`config.mk`:
```
export PLATFORM = ihp-sg13g2
export DESIGN_NAME = imem_loader
export DESIGN_NICKNAME = d
export VERILOG_FILES = /design/src/rtl/imem_loader.sv
export SDC_FILE = /design/constraint.sdc
export NUM_CORES = 1
export LEC_CHECK = 0
export ABC_AREA = 1
export BUFFER_PORTS_ARGS = -buffer_cell sg13g2_buf_2
export CAP_MARGIN = 20
export CORE_MARGIN = 20
export CORE_UTILIZATION = 55
export CTS_CLUSTER_DIAMETER = 120
export DETAILED_ROUTE_END_ITERATION = 6
export PLACE_DENSITY = 0.88
export SYNTH_ARGS = -nofsm -noshare
export SYNTH_HDL_FRONTEND = slang
export SYNTH_SLANG_ARGS = --single-unit
```
`constraint.sdc`:
```
create_clock -name CLK -period 5.1 [get_ports CLK]
set_clock_uncertainty 0.1 [all_clocks]
set_input_delay 0.51 -clock CLK [delete_from_list [all_inputs] [get_ports CLK]]
set_output_delay 0.51 -clock CLK [all_outputs]
set_load 0.05 [all_outputs]
```
`src/rtl/imem_loader.sv`:
```
// Byte-stream loader for the instruction memory: takes a 16-bit word-count header
// and then the data bytes, packs them little-endian and writes one word per WRITE cycle.
module imem_loader #(
  parameter int unsigned DEPTH      = 64,
  parameter logic [31:0] START_ADDR = 32'h0000_0000
) (
  input  logic        CLK,
  input  logic        RST_N,
  input  logic        START,
  input  logic [7:0]  BYTE_IN,
  input  logic        BYTE_VALID,
  output logic        BYTE_READY,
  output logic        WR_EN,
  output logic [31:0] WR_ADDR,
  output logic [31:0] WR_DATA,
  output logic        CPU_STALL,
  output logic        DONE,
  output logic        ERR,
  output logic [15:0] WORD_CNT
);

  typedef enum logic [2:0] {
    S_IDLE,
    S_HDR_LO,
    S_HDR_HI,
    S_DATA,
    S_WRITE,
    S_DONE,
    S_ERR
  } state_t;

  localparam logic [15:0] DEPTH_W = 16'(DEPTH);

  state_t      state;
  state_t      state_nxt;
  logic        xfer;
  logic [15:0] hdr_n;
  logic [15:0] hdr_full;
  logic [1:0]  byte_idx;
  logic [15:0] word_idx;
  logic [15:0] word_idx_inc;
  logic [23:0] lanes;
  logic [15:0] word_cnt_q;
  logic        wr_en_q;
  logic [31:0] wr_addr_q;
  logic [31:0] wr_data_q;

  assign xfer         = BYTE_VALID && BYTE_READY;
  assign hdr_full     = {BYTE_IN, hdr_n[7:0]};
  assign word_idx_inc = word_idx + 16'd1;

  always_ff @(posedge CLK or negedge RST_N) begin
    if (!RST_N) begin
      state <= S_IDLE;
    end else begin
      state <= state_nxt;
    end
  end

  always_comb begin
    state_nxt = state;
    case (state)
      S_IDLE, S_DONE, S_ERR: begin
        if (START) state_nxt = S_HDR_LO;
      end
      S_HDR_LO: begin
        if (xfer) state_nxt = S_HDR_HI;
      end
      S_HDR_HI: begin
        if (xfer) begin
          if (hdr_full == 16'd0)         state_nxt = S_DONE;
          else if (hdr_full > DEPTH_W)   state_nxt = S_ERR;
          else                           state_nxt = S_DATA;
        end
      end
      S_DATA: begin
        if (xfer && (byte_idx == 2'd3)) state_nxt = S_WRITE;
      end
      S_WRITE: begin
        state_nxt = (word_idx_inc == hdr_n) ? S_DONE : S_DATA;
      end
      default: state_nxt = S_IDLE;
    endcase
  end

  always_comb begin
    BYTE_READY = 1'b0;
    CPU_STALL  = 1'b0;
    DONE       = 1'b0;
    ERR        = 1'b0;
    case (state)
      S_HDR_LO, S_HDR_HI, S_DATA: begin
        BYTE_READY = 1'b1;
        CPU_STALL  = 1'b1;
      end
      S_WRITE: CPU_STALL = 1'b1;
      S_DONE:  DONE      = 1'b1;
      S_ERR:   ERR       = 1'b1;
      default: ;
    endcase
  end

  // Write strobe, address and data are captured on the 4th byte's transfer so
  // they appear registered during the single WRITE cycle and are zero otherwise.
  always_ff @(posedge CLK or negedge RST_N) begin
    if (!RST_N) begin
      hdr_n      <= '0;
      byte_idx   <= '0;
      word_idx   <= '0;
      lanes      <= '0;
      word_cnt_q <= '0;
      wr_en_q    <= 1'b0;
      wr_addr_q  <= '0;
      wr_data_q  <= '0;
    end else begin
      wr_en_q   <= 1'b0;
      wr_addr_q <= '0;
      wr_data_q <= '0;
      case (state)
        S_IDLE, S_DONE, S_ERR: begin
          if (START) begin
            word_cnt_q <= '0;
            byte_idx   <= '0;
            word_idx   <= '0;
            lanes      <= '0;
          end
        end
        S_HDR_LO: begin
          if (xfer) hdr_n[7:0] <= BYTE_IN;
        end
        S_HDR_HI: begin
          if (xfer) begin
            hdr_n[15:8] <= BYTE_IN;
            byte_idx    <= '0;
            word_idx    <= '0;
          end
        end
        S_DATA: begin
          if (xfer) begin
            byte_idx <= byte_idx + 2'd1;
            case (byte_idx)
              2'd0: lanes[7:0]   <= BYTE_IN;
              2'd1: lanes[15:8]  <= BYTE_IN;
              2'd2: lanes[23:16] <= BYTE_IN;
              default: begin
                wr_en_q   <= 1'b1;
                wr_data_q <= {BYTE_IN, lanes};
                wr_addr_q <= START_ADDR + {14'd0, word_idx, 2'b00};
              end
            endcase
          end
        end
        S_WRITE: begin
          word_idx   <= word_idx_inc;
          word_cnt_q <= word_cnt_q + 16'd1;
        end
        default: ;
      endcase
    end
  end

  assign WR_EN    = wr_en_q;
  assign WR_ADDR  = wr_addr_q;
  assign WR_DATA  = wr_data_q;
  assign WORD_CNT = word_cnt_q;

endmodule

```
Word level (Yosys, flattened, before mapping). Index checks and enable logic that the tools add are counted.

Equality and inequality tests: 18. Bitwise gates (word level): 0. Divide/modulo/power cells: 0. Reductions and logical operators: 22. $mul: 0. $lt $le $gt $ge: 1. Muxes and demuxes: 35. Shift operators: 0. Add/subtract/negate cells: 3.

Operator list (count): 32-bit 2-to-1 mux (3); 18-bit 2-to-1 mux (3); 24-bit 2-to-1 mux (2); 16-bit case mux with 3 select lines (1); 24-bit case mux with 2 select lines (1); 16-bit by 1-bit adder with 16-bit output, second input constant (2); 16-bit 2-to-1 mux (2); 16-bit case mux with 2 select lines (1); 8-bit 2-to-1 mux (3); 3-bit 2-to-1 mux (7); 4-bit AND reduction (5); 16-bit equality test (1); 16-bit by 7-bit greater-than comparator with 1-bit output, second input constant (1); 16-bit zero test (1); 3-bit case mux with 5 select lines (1); 2-bit inequality test, second input constant (5); 3-bit equality test, second input constant (3); 3-bit OR reduction (3); 1-bit 2-to-1 mux (7); 3-bit by 2-bit equality test with 1-bit output, second input constant (2); 2-bit 2-to-1 mux (3); 2-bit by 1-bit inequality test with 1-bit output, second input constant (3); 2-bit case mux with 3 select lines (1); 2-bit AND reduction (3); 11 further kinds (15).

Register bits: 142. Word-level logic and storage cells: 91. Memories kept: 0. Input bits: 12. RAM bits: 0. Output and inout bits: 85. Bits in read-only memories: 0. Latch bits: 0.

Logic depth before layout (Yosys ltp). Gate-level depths: netlist of run 1.

Depth in word-level cells: 7. Depth in mapped cells: 20.

Worst setup path after synthesis of run 1. No wires, ideal clock.

Path kind: reg2reg. Start: reg state[1]. End: reg word_cnt_q[10], in the netlist WORD_CNT[10]. Path slack: 3.119 ns. Cell stages (with the launch flop): 15. Arrival time: 1.751 ns. Required time: 4.870 ns. Period minus slack after synthesis: 1.981 ns. Buffers on the path: 0. Setup time: 0.130 ns. Cell sequence: dfrbpq_1 -> inv_1 -> a21oi_1 -> nor2_1 -> nand2_2 -> nand2_2 -> inv_2 -> and3_1 -> nand2_2 -> nor3_2 -> and2_1 -> nand2_2 -> nor4_2 -> nor2_1 -> nor3_1.

Longest elaborated chain between the ends: 4.

RTL lines: start: declaration (line 34) `state_t state;`; start signal: assignment (line 56) `state <= state_nxt;`; 3-bit equality test / 3-bit zero test (equally long branches) (line 119) `case (state)`; 3-bit OR reduction (line 119); 2-bit inequality test (no line) / 2-bit nonzero test (equally long branches); 2-bit AND reduction (no line); end signal: assignment (line 155) `word_cnt_q <= word_cnt_q + 16'd1;`; end: declaration (line 43) `logic [15:0] word_cnt_q;`.

Several ways; a longest one is shown, not always the timed one. A chain may end at the register's enable or synchronous reset.

Worst setup path after layout of run 1.
Start: reg word_idx[0]. End: reg state[2].

Longest elaborated chain between the ends: 4.

RTL lines: start: declaration (line 40) `logic [15:0] word_idx;`; start signal: assignment (line 154) `word_idx <= word_idx_inc;`; 16-bit by 1-bit adder with 16-bit output (line 50) `assign word_idx_inc = word_idx + 16'd1;`; 16-bit equality test (line 80) `state_nxt = (word_idx_inc == hdr_n) ? S_DONE : S_DATA;`; 3-bit 2-to-1 mux (line 80); 3-bit case mux with 5 select lines (line 62) `case (state)`.

No other way between the ends.

==> impl_metrics.csv, run 1 <==
group,metric,value,unit
status,status,"finished with violations",
status,violations,"max-fanout violations",
pwr,peakVddDrop,0.003374,V
floorplan,initial_core_util,56.47,%
worst_setup_path,cp-start-kind,"flop",
finish,fillers,831,
sta,fmax,0.4737,GHz
placed_design,dp_hpwl,14.20,mm
yosys,synth_area_leaders,"dfrbpq_1 (61%), nand2_1 (8.7%), o21ai_1 (6.3%), nor2_1 (5.0%), inv_1 (3.5%)",
yosys,syn-cell-area,10110,um2
floorplan,ioPinCount,97,
clocking,cts.reportedPaths.clkPinSlew,0.04,ns
placed_design,io_buffers,80,
sta,drv_fanout,1,
global_routing,grt_overflow_total,0,
route,ant_nets,0,
sta,period_needed,2.111,ns
sta,drv_slew,0,
sta,hold_viol_final,0,
floorplan,die_w,175.6,um
global_routing,grt_pass1_wl,30.59,mm
sta,tns,0,ns
sta,worst_pin_slew,0.3001,ns
clocking,cts_tree,"built",
yosys,yosysMostFrequentCell,"dfrbpq_1",
global_routing,grt_pass1_vias,4645,
finish,nets,777,
worst_setup_path,path_class,"flop to flop",
sta,setup_viol,0,
placed_design,dpl.cell_count,714,
yosys,ys_seq_elements,126,
yosys,synth_top_area_share,61.03,%
yosys,synthCells,611,
route,drcViolationCount,0,
worst_setup_path,arrival,2.31,ns
job,drv_cap,0,
yosys,synth_cell_types,27,
worst_setup_path,crit_required,5.30,ns
route,dr.pass1.iters,5,
clocking,holdBufCountCts,0,
clocking,cts-buffers-inserted,49,
global_routing,antenna_found_initial,0,
finish,diodes,0,
floorplan,fp-row-count,35,
clocking,cts_root_buffer,"buf_4",
clocking,postCtsSetupBuffers,0,
finish,stdcell_count,765,
pwr,power_density,258.3,nW/um2
route,viasPerCell,6.141,
route,routedWlPerCell,25.10,um
floorplan,core,17910,um2
worst_setup_path,crit_fanout,7,
yosys,ys_warn_count,1,
hold_path,worst_hold_path_type,"flop to flop",
pwr,p_leak,453.4,nW
finish,multi_input_comb_area,3286,um2
clocking,numClockSinks,126,
sta,slew_headroom,88.03,%
clocking,cts_resized,0,
yosys,avgSynthCellArea,16.55,um2
global_routing,track_usage,8.574,%
yosys,synth_commonest_cells,"dfrbpq_1 (126), nand2_1 (121), o21ai_1 (70)",
floorplan,dieArea,30840,um2
floorplan,die_h,175.6,um
route,routed_wl,19.20,mm
floorplan,n_tap_cell,0,
yosys,synth_area_leader_cell,"dfrbpq_1",
global_routing,grt_start_max_net_pins,17,
finish,drive_above_1_share,18.69,%
placed_design,place_congestion,0.5365,
finish,regArea,6173,um2
clocking,clock_path_buffers,3,
yosys,synth_flop_cell,"dfrbpq_1",
yosys,yosysSeqAreaShare,61.03,%
clocking,htreeDepth,5,
finish,area_growth,16.94,%
worst_setup_path,end_kind,"flop",
clocking,clk_latency,0.43,ns
sta,post-route-period-util,41.39,%
route,vias,4698,
sta,rsz0062_at_grt,"false",
route,drtIter0Drc,249,
registers in the layout (all words and copies together), names as in the netlist:
signal / count
WR_DATA: 32
WR_EN: 1
byte_idx: 2
word_idx: 16
WR_ADDR: 16
state: 3
WORD_CNT: 16
lanes: 24
hdr_n: 16
power breakdown:
group | switching, W | total (W) | internal, W
combinational | 0.000430 | 0.000635 | 0.000205
sequential | 0.0000884 | 0.00168 | 0.00159
clock | 0.000273 | 0.000739 | 0.000466
through the flow:
| stage | worst slack (ns) | total power (W) | hold slack (ns) | utilization [%] | instance area (um2) |
|---|---|---|---|---|---|
| finish | 2.989 | 0.003055 | 0.1780 | 66.04 | 11830 |
| global route | 2.798 | 0.003186 | 0.1768 | 66.04 | 11830 |
| CTS | 3.019 | 0.003050 | 0.1744 | 66.04 | 11830 |
| detailed placement | 3.019 | 0.002299 | 0.1658 | 61.20 | 10960 |
| global placement | 3.126 | 0.002270 | 0.1667 | 61.20 | 10960 |
| floorplan | 3.119 | 0.002138 | 0.1569 | - | 10220 |
worst max-delay path: stages (launching register included):
cell,delay (ns)
dfrbpq_1,0.26
nand2_2,0.11
nor3_2,0.14
nand4_1,0.23
nor3_2,0.14
nand4_1,0.26
nor3_2,0.19
nand2_2,0.11
nand2_2,0.07
xor2_1,0.14
nand4_1,0.15
a21oi_1,0.10
cell usage in the layout (no fill, tap or decap), types with 21 or more instances in the layout:
cell type and n:
buf_1 41, buf_2 80, buf_4 33, dfrbpq_1 126, inv_1 67, nand2_1 121, nand3_1 21, nor2_1 69
nor2b_1 28, o21ai_1 70
worst paths after layout:
| kind | startpoint | end | slack (ns) | depth (start not counted) |
|---|---|---|---|---|
| worst min-delay path | lanes[11] | WR_DATA[11] | 0.18 | 1 |
| worst min register to register | lanes[11] | WR_DATA[11] | 0.18 | 1 |
| worst max register to register | word_idx[0] | state[2] | 2.99 | 11 |
| min in group asynchronous | RST_N | WR_DATA[20] | 0.23 | 1 |
| worst max-delay path | word_idx[0] | state[2] | 2.99 | 11 |
| max in group asynchronous | RST_N | WR_DATA[6] | 3.66 | 5 |
final cells by class:
class | count | area share [%]
Multi-Input combinational cell | 385 | 27.78
Clock buffer | 49 | 7.241
Sequential cell | 126 | 52.19
Tie cell | 16 | 0.9819
Timing Repair Buffer | 121 | 8.653
Clock inverter | 2 | 0.09205
Inverter | 66 | 3.053
layer usage:
layer	part of all wire [%]	up-vias	GRT usage, %	wire length (um)
Metal1	-	2323	-	-
Metal2	54	2199	22.74	10350
Metal3	41	174	12.56	7952
Metal4	4.7	2	0.2502	898
Metal5	0.0052	-	0	1
kinds of logic after synthesis:
logic type	share of synthesized area [%]
and+or+nand+nor	23.84
DFF	61.03
buffers and inverters	6.405
AOI/OAI and AO/OA	7.356
xor gates and xnor gates	1.292
other	0.07176
Note: power is estimated with default switching activity, not from simulation.
==> run 2, diff against run 1 <==
--- a/config.mk
+++ b/config.mk
@@ -9,10 +9,10 @@
 export BUFFER_PORTS_ARGS = -buffer_cell sg13g2_buf_2
 export CAP_MARGIN = 20
 export CORE_MARGIN = 20
-export CORE_UTILIZATION = 55
+export CORE_UTILIZATION = 51
 export CTS_CLUSTER_DIAMETER = 120
 export DETAILED_ROUTE_END_ITERATION = 6
-export PLACE_DENSITY = 0.88
+export PLACE_DENSITY = 0.86
 export SYNTH_ARGS = -nofsm -noshare
 export SYNTH_HDL_FRONTEND = slang
 export SYNTH_SLANG_ARGS = --single-unit
==> constraint.sdc (replaced) <==
create_clock -name CLK -period 1.9 [get_ports CLK]
set_clock_uncertainty 0.1 [all_clocks]
set_input_delay 0.19 -clock CLK [delete_from_list [all_inputs] [get_ports CLK]]
set_output_delay 0.19 -clock CLK [all_outputs]
set_load 0.05 [all_outputs]
==> impl_metrics.csv, run 2 (synthesis results as in run 1) <==
group,metric,value,unit
route,drcViolationCount,0,
pwr,p_leak,497.6,nW
pwr,power_density,767.0,nW/um2
status,status,"finished with violations",
clocking,cts_tree,"built",
finish,diodes,0,
floorplan,dieArea,32700,um2
global_routing,grt_pass1_vias,4810,
finish,drive_above_1_share,21.60,%
sta,setup_viol,0,
route,ant_nets,0,
worst_setup_path,end_kind,"flop",
sta,drv_slew,0,
worst_setup_path,worst_path_max_delay_cell,"dfrbpq_2",
finish,mostFrequentLayoutCell,"dfrbpq_1",
floorplan,die_h,180.8,um
clocking,cts-buffers-inserted,49,
floorplan,ioPinCount,97,
sta,drv_fanout,1,
status,violations,"max-fanout violations",
finish,nets,813,
worst_setup_path,cpLargestDelayFamily,"simple AND/OR/NAND/NOR gates",
clocking,cts_root_buffer,"buf_8",
route,viasPerCell,6.306,
route,dr.pass1.iters,5,
finish,largest_reg_flops,32,
clocking,htreeDepth,5,
sta,worst_pin_slew,0.3727,ns
worst_setup_path,arrival,2.02,ns
floorplan,core,19140,um2
clocking,cts.reportedPaths.clkPinSlew,0.02,ns
worst_setup_path,path_class,"flop to flop",
worst_setup_path,crit_fanout,4,
floorplan,die_w,180.8,um
hold_path,worst_hold_path_type,"input pin to flop",
worst_setup_path,crit_buf_inv,2,
sta,period_needed,1.876,ns
route,drtIter0Drc,271,
pwr,peakVddDrop,0.01271,V
route,routedWlPerCell,27.84,um
clocking,clk_latency,0.37,ns
global_routing,grt_start_max_net_pins,17,
placed_design,dpl.cell_count,722,
global_routing,grt_overflow_total,0,
sta,post-route-period-util,98.74,%
worst_setup_path,path_cells,"nand2_2, nor3_2, nand4_1, buf_2, buf_1, nand2_2, xor2_1, nand2_1, nor2_2, nand3_1, nor2b_1, nand3_1, nor2b_2, nand4_1, a21oi_1",
clocking,numClockSinks,126,
clocking,clock_path_buffers,3,
sta,fmax,0.5330,GHz
worst_setup_path,crit_required,2.04,ns
worst_setup_path,worstSetupStartpoint,"word_idx[0]",
sta,hold_viol_final,0,
placed_design,io_buffers,80,
global_routing,grt_pass1_wl,33.92,mm
global_routing,track_usage,9.055,%
worst_setup_path,critical-path-max-stage-delay,0.21,ns
route,vias,5051,
placed_design,place_congestion,0.5186,
route,routed_wl,22.30,mm
sta,rsz0062_at_grt,"true",
finish,final_cell_mix,"dfrbpq_1 (122), nand2_1 (116), buf_2 (85)",
pwr,finalPower,0.009900,W
job,drv_cap,0,
worst_setup_path,r2r-start,"word_idx[0]",
finish,stdcell_count,801,
worst_setup_path,cp-start-kind,"flop",
finish,area_growth,27.63,%
placed_design,dp_hpwl,14.55,mm
floorplan,initial_core_util,52.84,%
floorplan,n_tap_cell,0,
global_routing,antenna_found_initial,0,
sta,slew_headroom,85.13,%
floorplan,fp-row-count,36,
hold_path,min_from,"BYTE_IN[4]",
run 2: final timing paths:
kind                          endpoint  slack (ns)  cells after the start
max                           state[2]        0.02                     15
min                          hdr_n[12]        0.02                      3
max reg2reg                   state[2]        0.02                     15
min reg2reg                 WR_DATA[6]        0.17                      1
max in group asynchronous  WR_DATA[26]        1.09                      4
min in group asynchronous  WR_DATA[21]        0.10                      2
run 2: metal layers:
layer | routed length (um) | vias to the layer above | GRT usage, % | part of all wire, %
Metal1 | - | 2413 | - | -
Metal4 | 1596 | 0 | 0.5742 | 7.2
Metal3 | 8576 | 276 | 12.45 | 38
Metal5 | 0 | - | 0 | 0
Metal2 | 12130 | 2362 | 24.73 | 54
run 2: metrics by stage:
stage               setup WS [ns]  util, %  instance area (um2)  TNS [ns]  hold slack, ns
detailed placement       0.005426    57.64                11030         0          0.1676
global placement           0.1384    57.64                11030         0          0.1675
finish                    0.02392    67.44                12910         0         0.02142
CTS                       0.01272    66.20                12670         0        0.006221
global route              -0.1101    67.44                12910   -0.3234       -0.005115
floorplan                  0.1253        -                10230         0          0.1569
run 2: worst register-to-register path: stages, from the launching register on:
cell	delay (ns)
dfrbpq_2	0.21
nand2_2	0.09
nor3_2	0.13
nand4_1	0.18
buf_2	0.14
buf_1	0.08
nand2_2	0.05
xor2_1	0.11
nand2_1	0.07
nor2_2	0.05
nand3_1	0.07
nor2b_1	0.07
nand3_1	0.10
nor2b_2	0.09
nand4_1	0.12
a21oi_1	0.10
run 2: final cells by class:
| type | instances | area (um2) |
|---|---|---|
| clock inverter | 2 | 10.89 |
| clock buffer | 49 | 1504 |
| inverter | 66 | 368.3 |
| multi-input combinational | 385 | 3348 |
| tie | 16 | 116.1 |
| timing repair buffer | 157 | 1381 |
| sequential | 126 | 6180 |
| fill | 841 | 6231 |
run 2: report_power, final:
part | switching (W) | internal (W) | total, W
clock | 0.000994 | 0.00249 | 0.00349
sequential | 0.000257 | 0.00429 | 0.00455
combinational | 0.00125 | 0.000615 | 0.00186
run 2: timing repair:
action | 4_1_cts | 5_1_grt
setup buffers | 0 | 21
endpoints found under the setup margin | 1 | 11
resized for setup | 2 | 24
hold buffers | 7 | 0
endpoints found under the hold margin | 14 | 0
pin swaps | 1 | 16
